<file path="src/rtl/seq_pkg.sv">
// rtl/seq_pkg.sv - shared frame definitions for the 001 transmitter and detector
package seq_pkg;

    typedef enum logic [2:0] {
        IDLE = 3'd0,
        PRE  = 3'd1,
        DATA = 3'd2,
        PAR  = 3'd3,
        GAP  = 3'd4
    } seq_state_e;

    // Preamble is sent MSB-first: 0, 0, 1.
    localparam logic [2:0] PREAMBLE = 3'b001;
    localparam int         PRE_LEN  = 3;

    function automatic int max3(input int a, input int b, input int c);
        int m;
        m = (a > b) ? a : b;
        return (m > c) ? m : c;
    endfunction

endpackage

</file>
<file path="src/rtl/seq_tx_001.sv">
// rtl/seq_tx_001.sv - serial frame transmitter: idle-high, preamble 001, MSB-first payload, guard gap
//
// Optional feature macro: SEQ_TX_PARITY_EN (adds one even-parity bit after the payload).
//
// Ports:
//   clk        system clock, rising edge
//   rst        asynchronous active-high reset
//   in_valid   source offers in_data
//   in_data    payload word (DATA_W bits)
//   in_ready   transmitter can accept a word this cycle
//   tx_out     registered serial line, idle 1
//   busy       frame in progress (preamble, payload, parity or gap)
//   frame_done one-cycle pulse in the last gap cycle
module seq_tx_001
    import seq_pkg::*;
#(
    parameter int DATA_W  = 8,
    parameter int GAP_CYC = 2
) (
    input  logic              clk,
    input  logic              rst,
    input  logic              in_valid,
    input  logic [DATA_W-1:0] in_data,
    output logic              in_ready,
    output logic              tx_out,
    output logic              busy,
    output logic              frame_done
);

    // One spare bit so the counter never wraps within a frame.
    localparam int CNT_W = $clog2(max3(DATA_W, GAP_CYC, PRE_LEN)) + 1;

    seq_state_e        state_q, state_d;
    logic [CNT_W-1:0]  cnt_q, cnt_d;
    logic [DATA_W-1:0] shift_q, shift_d;
    logic              tx_q, tx_d;
    logic [1:0]        pre_idx;
    logic              accept;
`ifdef SEQ_TX_PARITY_EN
    logic              par_q, par_d;
`endif

    assign in_ready   = (state_q == IDLE) & ~rst;
    assign accept     = in_valid & in_ready;
    assign tx_out     = tx_q;
    assign busy       = (state_q == PRE) | (state_q == DATA) |
                        (state_q == PAR) | (state_q == GAP);
    assign frame_done = (state_q == GAP) & (cnt_q == '0);

    always_ff @(posedge clk or posedge rst) begin
        if (rst) begin
            state_q <= IDLE;
            cnt_q   <= '0;
            shift_q <= '0;
            tx_q    <= 1'b1;
`ifdef SEQ_TX_PARITY_EN
            par_q   <= 1'b0;
`endif
        end else begin
            state_q <= state_d;
            cnt_q   <= cnt_d;
            shift_q <= shift_d;
            tx_q    <= tx_d;
`ifdef SEQ_TX_PARITY_EN
            par_q   <= par_d;
`endif
        end
    end

    // tx_d is the line value for the *next* cycle, so every transition
    // also selects the first bit of the state it enters.
    always_comb begin
        state_d = state_q;
        cnt_d   = cnt_q;
        shift_d = shift_q;
        tx_d    = 1'b1;
        pre_idx = 2'd0;
`ifdef SEQ_TX_PARITY_EN
        par_d   = par_q;
`endif
        case (state_q)
            IDLE: begin
                if (accept) begin
                    state_d = PRE;
                    cnt_d   = '0;
                    shift_d = in_data;
                    tx_d    = PREAMBLE[2];
`ifdef SEQ_TX_PARITY_EN
                    par_d   = ^in_data;
`endif
                end
            end
            PRE: begin
                if (cnt_q == CNT_W'(PRE_LEN - 1)) begin
                    state_d = DATA;
                    cnt_d   = CNT_W'(DATA_W - 1);
                    tx_d    = shift_q[DATA_W-1];
                end else begin
                    cnt_d   = cnt_q + CNT_W'(1);
                    pre_idx = 2'd2 - cnt_d[1:0];
                    tx_d    = PREAMBLE[pre_idx];
                end
            end
            DATA: begin
                if (cnt_q == '0) begin
`ifdef SEQ_TX_PARITY_EN
                    state_d = PAR;
                    tx_d    = par_q;
`else
                    state_d = GAP;
                    cnt_d   = CNT_W'(GAP_CYC - 1);
`endif
                end else begin
                    shift_d = shift_q << 1;
                    cnt_d   = cnt_q - CNT_W'(1);
                    tx_d    = shift_d[DATA_W-1];
                end
            end
`ifdef SEQ_TX_PARITY_EN
            PAR: begin
                state_d = GAP;
                cnt_d   = CNT_W'(GAP_CYC - 1);
            end
`endif
            GAP: begin
                if (cnt_q == '0) begin
                    state_d = IDLE;
                end else begin
                    cnt_d = cnt_q - CNT_W'(1);
                end
            end
            default: begin
                state_d = IDLE;
                cnt_d   = '0;
            end
        endcase
    end

endmodule

</file>
<file path="config.mk">
export PLATFORM = asap7
export DESIGN_NAME = seq_tx_001
export DESIGN_NICKNAME = d
export VERILOG_FILES = /design/src/rtl/seq_pkg.sv /design/src/rtl/seq_tx_001.sv
export SDC_FILE = /design/constraint.sdc
export NUM_CORES = 1
export LEC_CHECK = 0
export BUFFER_PORTS_ARGS = -buffer_cell BUFx2_ASAP7_75t_R
export CAP_MARGIN = 20
export CORE_UTILIZATION = 52
export CORNER = WC
export DETAILED_ROUTE_END_ITERATION = 6
export GPL_TIMING_DRIVEN = 0
export PLACE_DENSITY = 0.76
export SYNTH_ARGS = -nofsm -noshare
export SYNTH_HDL_FRONTEND = slang
export SYNTH_SLANG_ARGS = --single-unit
export TNS_END_PERCENT = 10
</file>
<file path="constraint.sdc">
# times in ps, capacitances in fF
create_clock -name clk -period 370 [get_ports clk]
set_input_delay 37 -clock clk [delete_from_list [all_inputs] [get_ports clk]]
set_output_delay 37 -clock clk [all_outputs]
set_load 1 [all_outputs]
</file>
==> results.json <==
{
  "postSynthAreaPerCell_um2": 0.1316,
  "synth_cell_type_count": 28,
  "antennaDiodeCount": 0,
  "layout_setup_ws_ps": -10.23,
  "power_density_nw_per_um2": 12760,
  "setup_viol_count_final": 10,
  "post-route-min-period_ps": 380.2,
  "start_util_pct": 55.10,
  "wirelength_um": 310,
  "ant_nets": 0,
  "path_cells": "BUFx6f > INVx4 > OR4x2 > OA21x2 > BUFx12f > NAND2x1 > OA21x2",
  "drt-vias-per-instance": 5.925,
  "finalInstanceArea_um2": 21.29,
  "synth_seq_cells": 16,
  "num_vias": 1268,
  "worstPathRequired_ps": 407,
  "fillers": 162,
  "crit_slowest_cell": "DFFASRHQNx1",
  "place_area_um2": 19.55,
  "grt_pass1_wl_um": 543,
  "wl_per_cell_um": 1.449,
  "clock.fmax_mhz": 2630,
  "clock_path_buffers": 2,
  "path_buf_inv": 3,
  "cts_inserted_buffers": 3,
  "cpPeakStageDelay_ps": 94,
  "die_x_um": 7.668,
  "multi_input_area_um2": 8.821,
  "dieArea_um2": 58.80,
  "maxSlewViolCount": 0,
  "final_cell_mix": "BUFx2, DFFASRHQNx1, TIEHIx1",
  "syn_area_um2": 16.71,
  "status": "complete, but fails checks",
  "finalCritPeriodShare_pct": 102.8,
  "grt_max_degree": 20,
  "drc": 0,
  "critPathCaptureType": "flip-flop",
  "htreeDepth": 1,
  "hold_violations": 0,
  "critical_path.top_delay_family": "flip-flops",
  "die_y_um": 7.668,
  "p_leak_nw": 239.5,
  "rsz0062_at_grt": "yes",
  "first_pass_iters": 4,
  "clockRootBuffer": "BUFx2",
  "path_common_cell": "OA21x2",
  "first_global_vias": 1271,
  "synth_flop_cell": "DFFASRHQNx1",
  "ys_seq_area_share_pct": 36.30,
  "crit_fanout": 7,
  "path_clk_slew_ps": 45,
  "drive_gt1_share_pct": 44.25,
  "worstMarginPinSlew_ps": 260.1,
  "core_area_um2": 30.33,
  "postCtsHoldBufs": 0,
  "final_common_cell": "BUFx2",
  "regArea_um2": 6.065,
  "cp.arrival_ps": 417,
  "hp-class": "in -> reg",
  "max-cap-violations": 0,
  "maxSlewHeadroom_pct": 18.72,
  "syn_inst": 127,
  "violations": "setup timing",
  "pin_count": 15,
  "final_nets": 187,
  "rows": 20,
  "clock-sinks": 16,
  "drt_iter0_markers": 46,
  "vdd_drop_max_uv": 6914,
  "area_growth_pct": 27.40,
  "crit_type": "reg -> reg",
  "worstSkewPairLatency_ps": 64,
  "worstSetupStartpointType": "flip-flop",
  "fin_util_pct": 70.19,
  "port_buffers": 14,
  "async_reset_ff_share_pct": 100.0,
  "track_usage_pct": 7.066,
  "cts_tree": "done",
  "fin_skew_ps": 5.649,
  "dpl.hpwl_um": 214.7,
  "place.gp.congestion": 0.4963,
  "synth_warnings": 1,
  "grt_overflow": 0
}
cell type report:
class | instances | area share, %
inverters | 10 | 2.329
plain buffers | 9 | 5.753
clock buffers | 3 | 1.027
well taps | 40 | 5.479
repair buffers | 33 | 12.19
tie cells | 16 | 3.288
multi-input cells | 87 | 41.44
flip-flops and latches | 16 | 28.49
metal layers:
metal  routed length [um]  GRT usage (%)
M2                    114          14.70
M6                      0              0
M5                      8          2.814
M7                      0              0
M4                     22          1.767
M3                    164          15.06
cell usage after synthesis (2+ instances only):
cell	count	share of area [%]
DFFASRHQNx1	16	36
NAND2x1	14	7.3
AO21x1	13	6.8
OA21x2	12	7.3
NOR2x1	11	5.8
INVx1	10	2.6
AND3x1	8	4.2
OAI21x1	5	3.5
BUFx6f	4	3.5
OR3x1	4	2.1
AOI21x1	3	2.1
BUFx2	3	1.3
BUFx3	3	1.6
OR2x2	3	1.6
AND4x2	2	1.4
AO32x1	2	1.4
BUFx4f	2	1.4
OA211x2	2	1.4
path summary, 6_finish.rpt:
path / start / endpoint / slack [ps] / depth (start not counted)
min in group asynchronous: rst / shift_q[3] / 36 / 2
max: state_q[2] / shift_q[2] / -10 / 7
min: in_data[0] / shift_q[0] / 27 / 3
max in group asynchronous: rst / tx_out / 220 / 2
min reg2reg: shift_q[4] / shift_q[4] / 106 / 2
max reg2reg: state_q[2] / shift_q[2] / -10 / 7
cell families after synthesis:
group | share of synthesized area, %
buffers and inverters | 11.95
other | 0.2618
xor gates and xnor gates | 1.920
and+or+nand+nor | 24.52
DFF | 36.30
AOI/OAI and AO/OA | 25.04
where the power goes:
| group | switching (mW) | internal [mW] | total, mW |
|---|---|---|---|
| clock network | 0.0123 | 0.00656 | 0.0189 |
| registers | 0.0132 | 0.0641 | 0.0773 |
| logic | 0.0793 | 0.0959 | 0.175 |
| total | 0.105 | 0.166 | 0.272 |
worst register-to-register path: cells and delay by family, from the launching register on:
| kind | cells | stage delay, ps |
|---|---|---|
| AOI/OAI and AO/OA | 2 | 80 |
| buffers and inverters | 3 | 87 |
| DFF | 1 | 94 |
| and+or+nand+nor | 2 | 91 |
timing repair:
action	in CTS	in global routing
pin swaps	5	2
gates resized for setup	14	5
setup buffers	14	5
setup endpoints to repair	12	12
per-stage QoR:
step / cells / setup TNS (ps) / power [mW] / hold slack, ps / worst slack, ps
6_report: 214 / -48.32 / 0.2716 / 26.91 / -10.23
3_3_place_gp: 196 / -505.3 / 0.2334 / 103.4 / -74.94
2_1_floorplan: 142 / -208.5 / 0.2164 / 68.13 / -40.42
3_5_place_dp: 196 / -539.8 / 0.2352 / 103.2 / -75.06
5_1_grt: 214 / -147.5 / 0.2822 / 23.69 / -17.28
4_1_cts: 211 / -124.1 / 0.2725 / 25.58 / -19.58
state kept, by name (all words and copies together), names as in the netlist:
register and cells:
tx_out 1, state_q 3, shift_q 8, cnt_q 4
Note: power is estimated with default switching activity, not from simulation.
